<file path="config.mk">
export PLATFORM = asap7
export DESIGN_NAME = bcd_preset_entry
export DESIGN_NICKNAME = d
export VERILOG_FILES = /design/src/rtl/bcd_preset_entry.sv
export SDC_FILE = /design/constraint.sdc
export NUM_CORES = 1
export LEC_CHECK = 0
export BUFFER_PORTS_ARGS = -buffer_cell BUFx2_ASAP7_75t_R
export CAP_MARGIN = 20
export CELL_PAD_IN_SITES_DETAIL_PLACEMENT = 0
export CELL_PAD_IN_SITES_GLOBAL_PLACEMENT = 2
export CORE_UTILIZATION = 36
export CORNER = TC
export CTS_CLUSTER_SIZE = 20
export DETAILED_ROUTE_END_ITERATION = 10
export GPL_ROUTABILITY_DRIVEN = 1
export PLACE_DENSITY = 0.79
export SLEW_MARGIN = 20
export SYNTH_ARGS = -nofsm -noshare
export SYNTH_HDL_FRONTEND = slang
export SYNTH_SLANG_ARGS = --single-unit
</file>
<file path="constraint.sdc">
# times in ps, capacitances in fF
create_clock -name CLOCK_50 -period 340 [get_ports CLOCK_50]
set_clock_uncertainty 20 [all_clocks]
set_input_delay 17 -clock CLOCK_50 [delete_from_list [all_inputs] [get_ports CLOCK_50]]
set_output_delay 17 -clock CLOCK_50 [all_outputs]
set_load 2 [all_outputs]
</file>
<file path="src/rtl/bcd_preset_entry.sv">
// ---------------------------------------------------------------------------
// bcd_preset_entry : key debounce + two-digit BCD preset editor / run control
// Rev 1.0
// ---------------------------------------------------------------------------
`timescale 1ns/1ps
`default_nettype none

module bcd_preset_entry #(
   parameter int DEBOUNCE_CYCLES = 1000000,
   parameter int BLINK_CYCLES    = 12500000
) (
   input  logic       CLOCK_50,
   input  logic       reset,
   input  logic       key_sel_n,
   input  logic       key_inc_n,
   input  logic       key_run_n,
   output logic [3:0] preset0,
   output logic [3:0] preset1,
   output logic       load,
   output logic       enable,
   output logic [1:0] blank,
   output logic       editing_tens
);

   localparam int c_DEB_W = (DEBOUNCE_CYCLES > 2) ? $clog2(DEBOUNCE_CYCLES) : 1;
   localparam int c_BLK_W = (BLINK_CYCLES > 2) ? $clog2(BLINK_CYCLES) : 1;
   localparam logic [c_DEB_W-1:0] c_DEB_MAX = c_DEB_W'(DEBOUNCE_CYCLES - 1);
   localparam logic [c_BLK_W-1:0] c_BLK_MAX = c_BLK_W'(BLINK_CYCLES - 1);

   localparam int c_KEY_SEL = 0;
   localparam int c_KEY_INC = 1;
   localparam int c_KEY_RUN = 2;

   localparam logic [1:0] c_EDIT_UNITS = 2'd0;
   localparam logic [1:0] c_EDIT_TENS  = 2'd1;
   localparam logic [1:0] c_RUN        = 2'd2;

   logic [2:0] w_key_n;
   logic [2:0] w_press;

   assign w_key_n = {key_run_n, key_inc_n, key_sel_n};

   // Each key: 2-FF synchroniser, hold-time filter, falling-edge press detect.
   genvar gi;
   generate
      for (gi = 0; gi < 3; gi++) begin : g_deb
         logic               r_sync1;
         logic               r_sync2;
         logic               r_stable;
         logic               r_stable_d;
         logic [c_DEB_W-1:0] r_cnt;

         always_ff @(posedge CLOCK_50 or negedge reset) begin
            if (!reset) begin
               r_sync1    <= 1'b1;
               r_sync2    <= 1'b1;
               r_stable   <= 1'b1;
               r_stable_d <= 1'b1;
               r_cnt      <= '0;
            end else begin
               r_sync1    <= w_key_n[gi];
               r_sync2    <= r_sync1;
               r_stable_d <= r_stable;
               if (r_sync2 == r_stable) begin
                  r_cnt <= '0;
               end else if (r_cnt == c_DEB_MAX) begin
                  r_stable <= r_sync2;
                  r_cnt    <= '0;
               end else begin
                  r_cnt <= r_cnt + 1'b1;
               end
            end
         end

         assign w_press[gi] = r_stable_d & ~r_stable;
      end
   endgenerate

   logic w_ev_sel;
   logic w_ev_inc;
   logic w_ev_run;

   assign w_ev_sel = w_press[c_KEY_SEL];
   assign w_ev_inc = w_press[c_KEY_INC];
   assign w_ev_run = w_press[c_KEY_RUN];

   logic [1:0]         r_state;
   logic [1:0]         w_state_next;
   logic [3:0]         r_preset0;
   logic [3:0]         r_preset1;
   logic               r_load;
   logic [c_BLK_W-1:0] r_blink_cnt;
   logic               r_phase;
   logic               w_in_edit;
   logic               w_inc_act;
   logic               w_blink_clr;

   function automatic logic [3:0] bcd_inc(input logic [3:0] d);
      return (d >= 4'd9) ? 4'd0 : d + 4'd1;
   endfunction

   assign w_in_edit   = (r_state == c_EDIT_UNITS) || (r_state == c_EDIT_TENS);
   // run outranks sel outranks inc; losers are dropped, not queued
   assign w_inc_act   = w_in_edit & w_ev_inc & ~w_ev_sel & ~w_ev_run;
   assign w_blink_clr = ~w_in_edit | w_ev_run | w_ev_sel | w_ev_inc;

   always_ff @(posedge CLOCK_50 or negedge reset) begin
      if (!reset) begin
         r_state <= c_EDIT_UNITS;
      end else begin
         r_state <= w_state_next;
      end
   end

   always_comb begin
      w_state_next = r_state;
      case (r_state)
         c_EDIT_UNITS: begin
            if (w_ev_run)      w_state_next = c_RUN;
            else if (w_ev_sel) w_state_next = c_EDIT_TENS;
         end
         c_EDIT_TENS: begin
            if (w_ev_run)      w_state_next = c_RUN;
            else if (w_ev_sel) w_state_next = c_EDIT_UNITS;
         end
         c_RUN: begin
            if (w_ev_run)      w_state_next = c_EDIT_UNITS;
         end
         default: w_state_next = c_EDIT_UNITS;
      endcase
   end

   always_comb begin
      enable       = 1'b0;
      editing_tens = 1'b0;
      blank        = 2'b00;
      case (r_state)
         c_EDIT_UNITS: blank = {1'b0, r_phase};
         c_EDIT_TENS: begin
            blank        = {r_phase, 1'b0};
            editing_tens = 1'b1;
         end
         c_RUN:   enable = 1'b1;
         default: ;
      endcase
   end

   always_ff @(posedge CLOCK_50 or negedge reset) begin
      if (!reset) begin
         r_preset0 <= 4'd9;
         r_preset1 <= 4'd9;
         r_load    <= 1'b0;
      end else begin
         r_load <= w_in_edit & w_ev_run;
         if (w_inc_act) begin
            if (r_state == c_EDIT_TENS) r_preset1 <= bcd_inc(r_preset1);
            else                        r_preset0 <= bcd_inc(r_preset0);
         end
      end
   end

   // Restarting on every key action keeps the edited digit lit right after it changes.
   always_ff @(posedge CLOCK_50 or negedge reset) begin
      if (!reset) begin
         r_blink_cnt <= '0;
         r_phase     <= 1'b0;
      end else if (w_blink_clr) begin
         r_blink_cnt <= '0;
         r_phase     <= 1'b0;
      end else if (r_blink_cnt == c_BLK_MAX) begin
         r_blink_cnt <= '0;
         r_phase     <= ~r_phase;
      end else begin
         r_blink_cnt <= r_blink_cnt + 1'b1;
      end
   end

   assign preset0 = r_preset0;
   assign preset1 = r_preset1;
   assign load    = r_load;

endmodule

`default_nettype wire
</file>
* Yosys cells after proc, flatten, opt, wreduce, memory -nomap -nowiden
Cells that the tools add are included.
** Cells by class
- Add/sub/neg operators :: 6
- $lt $le $gt $ge :: 2
- Eq/ne operators :: 12
- Mux-type cells :: 21
- Bitwise operators :: 21
- Reduce and logical (&&, ||, !) cells :: 9
** Operator list (number)
- 2-to-1 mux 20 bit :: 6
- adder 20 x 1 -> 20 bit, second input constant :: 3
- equality test 20 bit, second input constant :: 3
- 2-to-1 mux 24 bit :: 2
- adder 24 x 1 -> 24 bit, second input constant :: 1
- equality test 24 bit, second input constant :: 1
- inverter 1 bit :: 11
- 2-to-1 mux 2 bit :: 5
- AND reduction 2 bit :: 5
- adder 4 x 1 -> 4 bit, second input constant :: 2
- greater-or-equal comparator 4 bit, second input constant :: 2
- 2-to-1 mux 4 bit :: 2
- bitwise AND 1 bit :: 7
- != test 3 bit, second input constant :: 2
- one-hot mux 2 bit (3 select lines) :: 1
- 2-to-1 mux 1 bit :: 4
- one-hot mux 2 bit (2 select lines) :: 1
- equality test 1 bit :: 3
- OR 1 bit :: 3
- AND reduction 3 bit :: 1
- equality test 2 x 1 -> 1 bit, second input constant :: 1
- equality test 2 bit, second input constant :: 1
- zero test 2 bit :: 1
- != test 2 bit, second input constant :: 1
- other kinds (2) :: 2
** Storage, ports and cells
- Register bits after elaboration :: 108
- Bits of input ports :: 5
- Output and inout port bits :: 13
- Word-level logic and storage cells :: 92

* Logic depth before layout (Yosys ltp)
Gate-level depths: netlist of the first run.
- Depth after elaboration :: 7
- Depth in mapped cells :: 6

* Worst setup path before layout of the first run
Ideal clock, no wire load.
- Kind :: flip-flop to flip-flop
- Start point :: register g_deb[2].r_cnt[0]
- End point :: register g_deb[2].r_cnt[17]
- Setup time :: 18.7 ps
- Data arrival time :: 302.3 ps
- Data required time :: 301.3 ps
- Path slack :: -1.0 ps
- Stages on the path, launching flop included :: 7
- Period minus slack after synthesis :: 341.0 ps
- Cells stage by stage :: DFFASRHQNx1 -> OR5x1 -> OR4x1 -> BUFx3 -> OR4x1 -> XOR2x2 -> AND2x2
** Between the ends
- Longest elaborated chain between the ends :: 3
- Elaborated cells between the ends (all ways) :: 4
- Classes of those cells :: add/sub: 1; eq/ne: 1; mux: 2
** Ends and longest elaborated chain
- start, declared :: RTL line 51 : logic [c_DEB_W-1:0] r_cnt;
- start signal, assigned :: RTL line 70 : r_cnt <= r_cnt + 1'b1;
- adder 20 x 1 -> 20 bit / equality test 20 bit (equally long branches) :: RTL line 70, 66
- 2-to-1 mux 20 bit * :: RTL line 66 : end else if (r_cnt == c_DEB_MAX) begin
- 2-to-1 mux 20 bit * :: RTL line 64 : if (r_sync2 == r_stable) begin
Every way passes the cells marked *; elsewhere a longest branch is shown, timed or not.
A chain may end at the register's enable or synchronous reset.

* Final worst setup path of the first run
- Start point :: register g_deb[2].r_cnt[3]
- End point :: register g_deb[2].r_cnt[17]
The elaborated chain is that of the path after synthesis.

==> reports/metrics.cfg, run 1 <==
[run_status]
outcome = complete, no violations

[clock_tree]
clockBufferDepth = 2
insertion_delay_ps = 68
clkTransAtPathRegs_ps = 32
cts.sinks = 108
ctsResizeCount = 0
cts_buffers = 9
cts_tree = built
root_buffer = BUFx4
htree_levels = 3

[critical_path]
reg2reg_from = g_deb[2].r_cnt[3]
crit_fanout = 6
criticalPathCategory = flop to flop
r2r_slack_ps = 10
r2r_end = g_deb[2].r_cnt[17]
rr_worst_depth = 5
endpoint_kind = flop
startpoint_type = flop
worstPathRequired_ps = 371
cp.arrival_ps = 361

[timing]
fmax_ghz = 3.033
finalHoldViolCount = 0
tightest_slew_ps = 160.1
report.final.slew_viol_count = 0
setup_tns_ps = 0
finalSetupViolations = 0
max_slew_margin_pct = 49.96
fin_crit_sh_pct = 96.97
rsz0062_at_grt = false
period_needed_ps = 329.7

[global_route]
track_usage_pct = 5.777
grt_pass1_wl_mm = 2.076
overflow = 0
grt_max_degree = 47
grt_pass1_vias = 4549

[pwr]
power_density_nw_per_um2 = 5145
p_leak_nw = 65.17
ir_worst_vdd_mv = 2.348

[synth]
synth_cells = 477
synth_compound_gate_area_share_pct = 5.737
yosysTopAreaCell = DFFASRHQNx1
yosys_warnings = 1
synthAdderAreaFrac_pct = 0
yosysTopAreaCellShare_pct = 54.24
syn_area_um2 = 75.48
ys_ff_latch = 108
synth_xor_area_share_pct = 6.181
synth_simple_gate_area_share_pct = 30.62
yosys-top-cells-area = DFFASRHQNx1, AND3x1, NAND2x1, OR4x1, OR3x1
synth_comb_area_leader = simple AND/OR/NAND/NOR gates
ys_seq_area_share_pct = 54.24
syn_avg_cell_area_um2 = 0.1582
synth_cell_types = 25

[floorplanning]
num_io_pins = 18
start_util_pct = 36.58
die_w_um = 16.48
rows = 53
coreArea_um2 = 206.3
die_y_um = 16.48
die-area_um2 = 271.6

[cells_and_area]
diodes = 0
nNetsFinal = 660
fin_area_um2 = 90.24
nFillCells = 1059
area_growth_pct = 19.55
drive_gt1_share_pct = 25.30

[detailed_routing]
ant_nets = 0
dr_total_vias = 4866
routedWlPerCell_um = 1.598
drt-total-wl_mm = 1.224
drt-pass1-iter-count = 3
via_per_inst = 6.352
drtIter0Drc = 108
drt_drc_violations_left = 0

[place]
dpl-instance-area_um2 = 86.62
portBuffers = 17
place_hpwl_um = 862.4
gp_congestion = 0.5284

[worst_hold_path]
hp-start = key_inc_n
worstHoldPathCells = 6
worstHoldEndpoint = g_deb[1].r_sync1
min_path_type = input port to flop

[flow_run]
maxCapViolCount = 0

==> cells by family after synthesis <==
family,count (synthesis)
and+or+nand+nor,253
DFF,108
AOI/OAI and AO/OA,39
buffers and inverters,47
xor gates and xnor gates,29
other,1
==> worst max-delay path, cell delays in order (launching register included) <==
cell and delay, ps:
DFFASRHQNx1 72, OR5x1 54, OR4x1 56, OR4x1 53, XOR2x2 38, AND2x2 19
==> cells in the mapped netlist (all sizes together) <==
cell / instances
OA211: 4
OR5: 6
AND3: 60
AND5: 2
OR4: 31
AO221: 1
OR3: 34
TIEHI: 1
XNOR2: 12
AO21: 7
OA21: 3
OR2: 16
NAND2: 47
BUF: 10
AND2: 28
XOR2: 17
AND4: 15
OAI21: 24
INV: 37
DFFASRHQN: 108
NOR2: 14
==> layout by cell type (no fill, tap or decap), drive strengths merged, types with 3 or more instances in the layout <==
master       n
OR4         31
INV         39
AND2        28
NAND2       47
XOR2        17
OA211        4
OAI21       24
OA21         3
AO21         7
DFFASRHQN  108
AND3        60
XNOR2       12
NOR2        14
TIEHI      108
OR3         34
OR2         16
AND4        15
BUF         83
OR5          6
==> metrics by stage <==
step | cells | total power (W) | worst slack [ps] | utilization, % | hold slack (ps)
2_1_floorplan | 584 | 0.0002472 | 1.501 | - | -29.67
3_3_place_gp | 728 | 0.0002600 | 16.96 | 41.98 | 2.696
3_5_place_dp | 728 | 0.0002605 | 13.20 | 41.98 | 2.732
4_1_cts | 764 | 0.0004692 | 7.596 | 43.65 | 6.062
5_1_grt | 766 | 0.0004820 | 2.510 | 43.74 | 4.580
6_report | 766 | 0.0004643 | 10.31 | 43.74 | 9.566
==> worst max path at each step <==
stage | startpoint | endpoint | slack (ps)
after floorplan | g_deb[2].r_cnt[1] | g_deb[2].r_cnt[17] | 2
after global placement | r_blink_cnt[0] | r_blink_cnt[19] | 17
after detailed placement | r_blink_cnt[0] | r_blink_cnt[19] | 13
after CTS | r_blink_cnt[0] | r_blink_cnt[19] | 8
after global routing | g_deb[2].r_cnt[3] | g_deb[2].r_cnt[17] | 3
final | g_deb[2].r_cnt[3] | g_deb[2].r_cnt[17] | 10
==> power breakdown <==
| part | switching, W | internal (W) |
|---|---|---|
| clock | 0.000126 | 0.0000821 |
| combinational | 0.0000242 | 0.0000122 |
| sequential | 0.00000306 | 0.000217 |
| total | 0.000153 | 0.000311 |
==> cell type report <==
cell class / count / area, um2 / area share [%]
sequential: 108 / 40.94 / 45.37
multi-input combinational: 321 / 32.11 / 35.58
timing repair buffer: 70 / 5.774 / 6.398
tie: 108 / 4.724 / 5.235
tap: 106 / 3.091 / 3.425
inverter: 37 / 1.618 / 1.794
clock buffer: 13 / 1.443 / 1.600
clock inverter: 3 / 0.5395 / 0.5978
==> per-layer routing <==
| layer | part of all wire [%] | wire length, um | global-route usage, % | vias to the layer above |
|---|---|---|---|---|
| M1 | - | - | - | 1887 |
| M2 | 43 | 530 | 14.17 | 2805 |
| M3 | 50 | 608 | 11.20 | 153 |
| M4 | 4.9 | 60 | 1.236 | 21 |
| M5 | 2.0 | 25 | 1.785 | 0 |
| M6 | 0 | 0 | 0 | 0 |
| M7 | 0 | 0 | 0 | - |
==> timing repair <==
| item | 4_1_cts | 5_1_grt |
|---|---|---|
| setup endpoints to repair | 0 | 1 |
| setup buffers | 0 | 2 |
| hold buffers | 20 | 0 |
| hold endpoints to repair | 42 | 0 |
==> registers in the layout (all words and copies together), names as in the netlist <==
signal and count:
r_phase 1, g_deb.r_stable 3, r_state 2, g_deb.r_sync1 3
r_blink_cnt 24, preset0 4, preset1 4, load 1
g_deb.r_cnt 60, g_deb.r_stable_d 3, g_deb.r_sync2 3
No activity file was read; power rests on OpenSTA's default activity.
==> run 2, diff against run 1 <==
--- a/config.mk
+++ b/config.mk
@@ -9,12 +9,12 @@
 export CAP_MARGIN = 20
 export CELL_PAD_IN_SITES_DETAIL_PLACEMENT = 0
 export CELL_PAD_IN_SITES_GLOBAL_PLACEMENT = 2
-export CORE_UTILIZATION = 36
+export CORE_UTILIZATION = 40
 export CORNER = TC
 export CTS_CLUSTER_SIZE = 20
 export DETAILED_ROUTE_END_ITERATION = 10
 export GPL_ROUTABILITY_DRIVEN = 1
-export PLACE_DENSITY = 0.79
+export PLACE_DENSITY = 0.86
 export SLEW_MARGIN = 20
 export SYNTH_ARGS = -nofsm -noshare
 export SYNTH_HDL_FRONTEND = slang
==> reports/metrics.cfg, run 2 (synthesis results as in run 1) <==
[cells_and_area]
biggestRegsByFlops = g_deb.r_cnt x60, r_blink_cnt x24
largest_reg_flops = 60  ; unchanged
multi_input_area_um2 = 32.11  ; unchanged
fin_area_um2 = 90.25  ; about the same
most-common-layout-cells = DFFASRHQNx1, TIEHIx1, AND3x1
largest_register = g_deb.r_cnt
seq_area_um2 = 40.94  ; unchanged
nFillCells = 973  ; -8.1%
nNetsFinal = 666  ; +0.91%
diodes = 0  ; unchanged
area_growth_pct = 19.57  ; about the same
drive_gt1_share_pct = 25.98  ; +0.67 points

[run_status]
outcome = complete, no violations

[critical_path]
criticalPathCategory = flop to flop
cp.arrival_ps = 357  ; -4 ps
cp_slowest_cell = DFFASRHQNx1
crit_fanout = 5  ; -1
crit_cells = 5  ; unchanged
cp_cell_sequence = OR4x1, OR4x1, OR4x1, XOR2x2, AND2x2
worstPathRequired_ps = 370  ; -2 ps
r2r_slack_ps = 12  ; +2 ps
critPathBufInv = 0  ; unchanged
cp_top_family = simple AND/OR/NAND/NOR gates
cp_slowest_stage_delay_ps = 80  ; +8 ps
cpMostUsedCell = OR4x1
endpoint_kind = flop
startpoint_type = flop
rr_worst_depth = 5  ; unchanged

[timing]
finalSetupViolations = 0  ; unchanged
max_slew_margin_pct = 51.46  ; +1.5 points
tightest_slew_ps = 155.3  ; -4.789 ps
fmax_ghz = 3.053  ; +0.65%
setup_tns_ps = 0  ; unchanged
finalHoldViolCount = 0  ; unchanged
report.final.slew_viol_count = 0  ; unchanged
period_needed_ps = 327.6  ; -2.137 ps
fin_crit_sh_pct = 96.34  ; -0.63 points
rsz0062_at_grt = false
hold_slack_ps = 7.616  ; -1.951 ps
timing.final.ws_setup_ps = 12.45  ; +2.137 ps

[detailed_routing]
drtIter0Drc = 87  ; -19%
drt-total-wl_mm = 1.230  ; +0.49%
ant_nets = 0  ; unchanged
routedWlPerCell_um = 1.606  ; +0.49%
dr_total_vias = 4961  ; +2.0%
wl_m3_um = 628  ; +3.3%
drt_drc_violations_left = 0  ; unchanged
via_per_inst = 6.477  ; +2.0%
wl_m2_um = 513  ; -3.2%
wl_m4_um = 69  ; +15%
drt-pass1-iter-count = 3  ; unchanged

[place]
dpl-instance-area_um2 = 87.20  ; +0.67%
gp_congestion = 0.5487  ; +3.8%
pre_cts_ws_ps = 18.77  ; +5.578 ps
place_hpwl_um = 879.1  ; +1.9%
portBuffers = 17  ; unchanged

[worst_hold_path]
min_path_type = input port to asynchronous set/reset pin

[global_route]
overflow = 0  ; unchanged
grt_pass1_vias = 4573  ; +0.53%
grt_max_degree = 39  ; -17%
track_usage_pct = 6.447  ; +0.67 points
grt_pass1_wl_mm = 2.105  ; +1.4%

[clock_tree]
postCtsSetupBuffers = 0  ; unchanged
cts_buffers = 9  ; unchanged
clockBufferDepth = 2  ; unchanged
cts_tree = built
insertion_delay_ps = 67  ; about the same
clkTransAtPathRegs_ps = 30  ; -2 ps
ctsResizeCount = 0  ; unchanged
root_buffer = BUFx4
cts.sinks = 108  ; unchanged
htree_levels = 3  ; unchanged

[pwr]
p_leak_nw = 65.97  ; +1.2%
ir_worst_vdd_mv = 2.229  ; -5.0%
finalPower_w = 0.0004496  ; -3.2%
power_density_nw_per_um2 = 4982  ; -3.2%

[floorplanning]
die_w_um = 15.74  ; -4.5%
die_y_um = 15.74  ; -4.5%
die-area_um2 = 247.6  ; -8.8%
start_util_pct = 40.93  ; +4.3 points
rows = 50  ; -5.7%
coreArea_um2 = 184.4  ; -11%
num_io_pins = 18  ; unchanged

[flow_run]
maxCapViolCount = 0  ; unchanged

## run 2: changes by cell type in the layout (fill, tap and decap cells not counted), sizes merged
cell | previous run | this run
BUF | 83 | 89
CKINVDC | 1 | 0
INV | 39 | 40
## run 2: final cells by class
cell class	count	area share (%)
clock buffers	13	1.486
clock inverters	3	0.2746
inverters	37	1.793
multi-input cells	321	35.57
flip-flops and latches	108	45.36
well taps	100	3.231
tie cells	108	5.234
repair buffers	76	7.044
## run 2: worst paths after layout
check,to,startpoint
max,g_deb[1].r_cnt[18],g_deb[1].r_cnt[1]
min,r_blink_cnt[22],reset
max reg2reg,g_deb[1].r_cnt[18],g_deb[1].r_cnt[1]
min reg2reg,g_deb[0].r_sync2,g_deb[0].r_sync1
max in group asynchronous,g_deb[1].r_sync2,reset
min in group CLOCK_50,g_deb[1].r_sync1,key_inc_n
## run 2: worst register-to-register path: cells and delay by family (launching register included)
| kind | cells | stage delay, ps |
|---|---|---|
| AND/OR/NAND/NOR | 4 | 173 |
| XOR/XNOR | 1 | 38 |
| flip-flops | 1 | 80 |
## run 2: what timing repair did
item                       in CTS  in global routing
hold endpoints to repair      101                  0
hold buffers                   20                  0
setup endpoints to repair       0                  0
## run 2: per-stage QoR
| stage | std cells | util [%] |
|---|---|---|
| 2_1_floorplan | 584 | - |
| 3_3_place_gp | 730 | 47.28 |
| 3_5_place_dp | 730 | 47.28 |
| 4_1_cts | 766 | 48.93 |
| 5_1_grt | 766 | 48.93 |
| 6_report | 766 | 48.93 |
## run 2: power breakdown
part           switching [W]  internal, W
clock network       0.000118    0.0000729
logic              0.0000252    0.0000134
registers         0.00000247     0.000217
total               0.000146     0.000304
## run 2: layer usage
metal / part of all wire (%) / vias up / global-route usage, %
M2: 42 / 2877 / 14.94
M7: 0 / - / 0
M5: 1.5 / 0 / 1.411
M3: 51 / 165 / 13.10
M6: 0 / 0 / 0
M1: - / 1899 / -
M4: 5.6 / 20 / 2.060
==> run 3, diff against run 2 <==
--- a/config.mk
+++ b/config.mk
@@ -14,7 +14,7 @@
 export CTS_CLUSTER_SIZE = 20
 export DETAILED_ROUTE_END_ITERATION = 10
 export GPL_ROUTABILITY_DRIVEN = 1
-export PLACE_DENSITY = 0.86
+export PLACE_DENSITY = 0.85
 export SLEW_MARGIN = 20
 export SYNTH_ARGS = -nofsm -noshare
 export SYNTH_HDL_FRONTEND = slang
==> reports/metrics.cfg, run 3 (synthesis results as in run 1) <==
[run_status]
outcome = complete, no violations

[timing]
finalHoldViolCount = 0  ; unchanged
setup_tns_ps = 0  ; unchanged
fin_crit_sh_pct = 98.70  ; +2.4 points
tightest_slew_ps = 115.6  ; -39.75 ps
report.final.slew_viol_count = 0  ; unchanged
finalSetupViolations = 0  ; unchanged
fmax_ghz = 2.980  ; -2.4%
period_needed_ps = 335.6  ; +8.011 ps
max_slew_margin_pct = 63.88  ; +12 points
rsz0062_at_grt = false

[detailed_routing]
ant_nets = 0  ; unchanged
drt-pass1-iter-count = 3  ; unchanged
drt-total-wl_mm = 1.218  ; -0.98%
drtIter0Drc = 134  ; +54%
routedWlPerCell_um = 1.588  ; -1.1%
via_per_inst = 6.329  ; -2.3%
drt_drc_violations_left = 0  ; unchanged
dr_total_vias = 4854  ; -2.2%

[place]
place_hpwl_um = 872  ; -0.81%
gp_congestion = 0.5586  ; +1.8%
portBuffers = 17  ; unchanged

[cells_and_area]
largest_reg_flops = 60  ; unchanged
drive_gt1_share_pct = 26.24  ; +0.26 points
multi_input_area_um2 = 32.12  ; about the same
biggestRegsByFlops = g_deb.r_cnt x60, r_blink_cnt x24
final_util_pct = 49.20  ; +0.27 points
nNetsFinal = 667  ; +0.15%
largest_register = g_deb.r_cnt
diodes = 0  ; unchanged
area_growth_pct = 20.22
seq_area_um2 = 40.94  ; unchanged
nFillCells = 950  ; -2.4%
most-common-layout-cells = DFFASRHQNx1, TIEHIx1, AND3x1

[clock_tree]
clockBufferDepth = 2  ; unchanged
insertion_delay_ps = 68  ; +2 ps
cts.sinks = 108  ; unchanged
cts_tree = built
htree_levels = 3  ; unchanged
root_buffer = BUFx4
cts_buffers = 9  ; unchanged
clkTransAtPathRegs_ps = 33  ; +3 ps

[floorplanning]
die-area_um2 = 247.6  ; unchanged
rows = 50  ; unchanged
coreArea_um2 = 184.4  ; unchanged
start_util_pct = 40.93  ; unchanged
die_y_um = 15.74  ; unchanged
num_io_pins = 18  ; unchanged
die_w_um = 15.74  ; unchanged

[critical_path]
cp_slowest_stage_delay_ps = 68  ; -12 ps
criticalPathCategory = flop to flop
cp.arrival_ps = 368  ; +11 ps
cp_cell_sequence = OR5x1, OR4x2, OR4x1, XOR2x2, AND2x2
endpoint_kind = flop
cp_slowest_cell = DFFASRHQNx1
r2r_slack_ps = 4  ; -8 ps
crit_fanout = 7  ; +2
startpoint_type = flop
worstPathRequired_ps = 373  ; +3 ps

[global_route]
grt_pass1_vias = 4536  ; -0.81%
track_usage_pct = 6.331  ; -0.12 points
grt_pass1_wl_mm = 2.068  ; -1.8%
overflow = 0  ; unchanged
grt_max_degree = 45  ; +15%

[pwr]
p_leak_nw = 66.26  ; +0.43%
power_density_nw_per_um2 = 5012  ; +0.62%
finalPower_w = 0.0004549  ; +1.2%
ir_worst_vdd_mv = 2.649  ; +19%

[flow_run]
maxCapViolCount = 0  ; unchanged

[worst_hold_path]
min_path_type = input port to asynchronous set/reset pin

run 3: stage by stage:
stage          setup slack [ps]  instances  cell area [um2]  hold WS, ps
5_1_grt                   1.017        767            90.75        1.048
6_report                  4.434        767            90.75        1.518
4_1_cts                   1.031        763            90.40       0.9957
3_5_place_dp              5.440        727            86.88        2.506
3_3_place_gp              9.661        727            86.88        2.474
2_1_floorplan             1.501        584            80.16       -29.67
run 3: power by group:
part / internal, W / total [W] / switching [W]
Sequential: 0.000217 / 0.000219 / 0.00000203
Clock: 0.0000613 / 0.000197 / 0.000136
Combinational: 0.0000135 / 0.0000391 / 0.0000256
run 3: repair_timing:
action / 4_1_cts / 5_1_grt
hold buffers: 20 / 0
pin swaps: 0 / 4
gates resized for setup: 1 / 0
endpoints found under the setup margin: 1 / 3
hold endpoints to repair: 107 / 0
setup buffers: 0 / 4
run 3: path summary, 6_finish.rpt:
path | startpoint | to | cells past startpoint
worst min register to register | g_deb[1].r_sync1 | g_deb[1].r_sync2 | 1
worst max register to register | g_deb[2].r_cnt[4] | g_deb[2].r_cnt[17] | 5
worst min-delay path | reset | r_blink_cnt[17] | 5
max in group asynchronous | reset | g_deb[2].r_sync1 | 6
min in group CLOCK_50 | key_run_n | g_deb[2].r_sync1 | 6
worst max-delay path | g_deb[2].r_cnt[4] | g_deb[2].r_cnt[17] | 5
run 3: worst max-delay path: cells and delay by family (launching register included):
family / cells / cell delay (ps)
and+or+nand+nor: 4 / 192
xor gates and xnor gates: 1 / 38
DFF: 1 / 68
run 3: metal layers:
layer  wire, um  track usage (%)  part of all wire, %
M3          635            13.16                   52
M5           17            1.361                  1.4
M7            0                0                    0
M6            0                0                    0
M4           64            1.964                  5.3
M2          499            14.41                   41
run 3: layout make-up:
| type | count | share of cell area, % |
|---|---|---|
| clock inverters | 7 | 1.237 |
| tie cells | 108 | 5.206 |
| clock buffers | 9 | 1.012 |
| repair buffers | 77 | 7.037 |
| multi-input cells | 321 | 35.40 |
| flip-flops and latches | 108 | 45.12 |
| inverters | 37 | 1.783 |
| well taps | 100 | 3.213 |
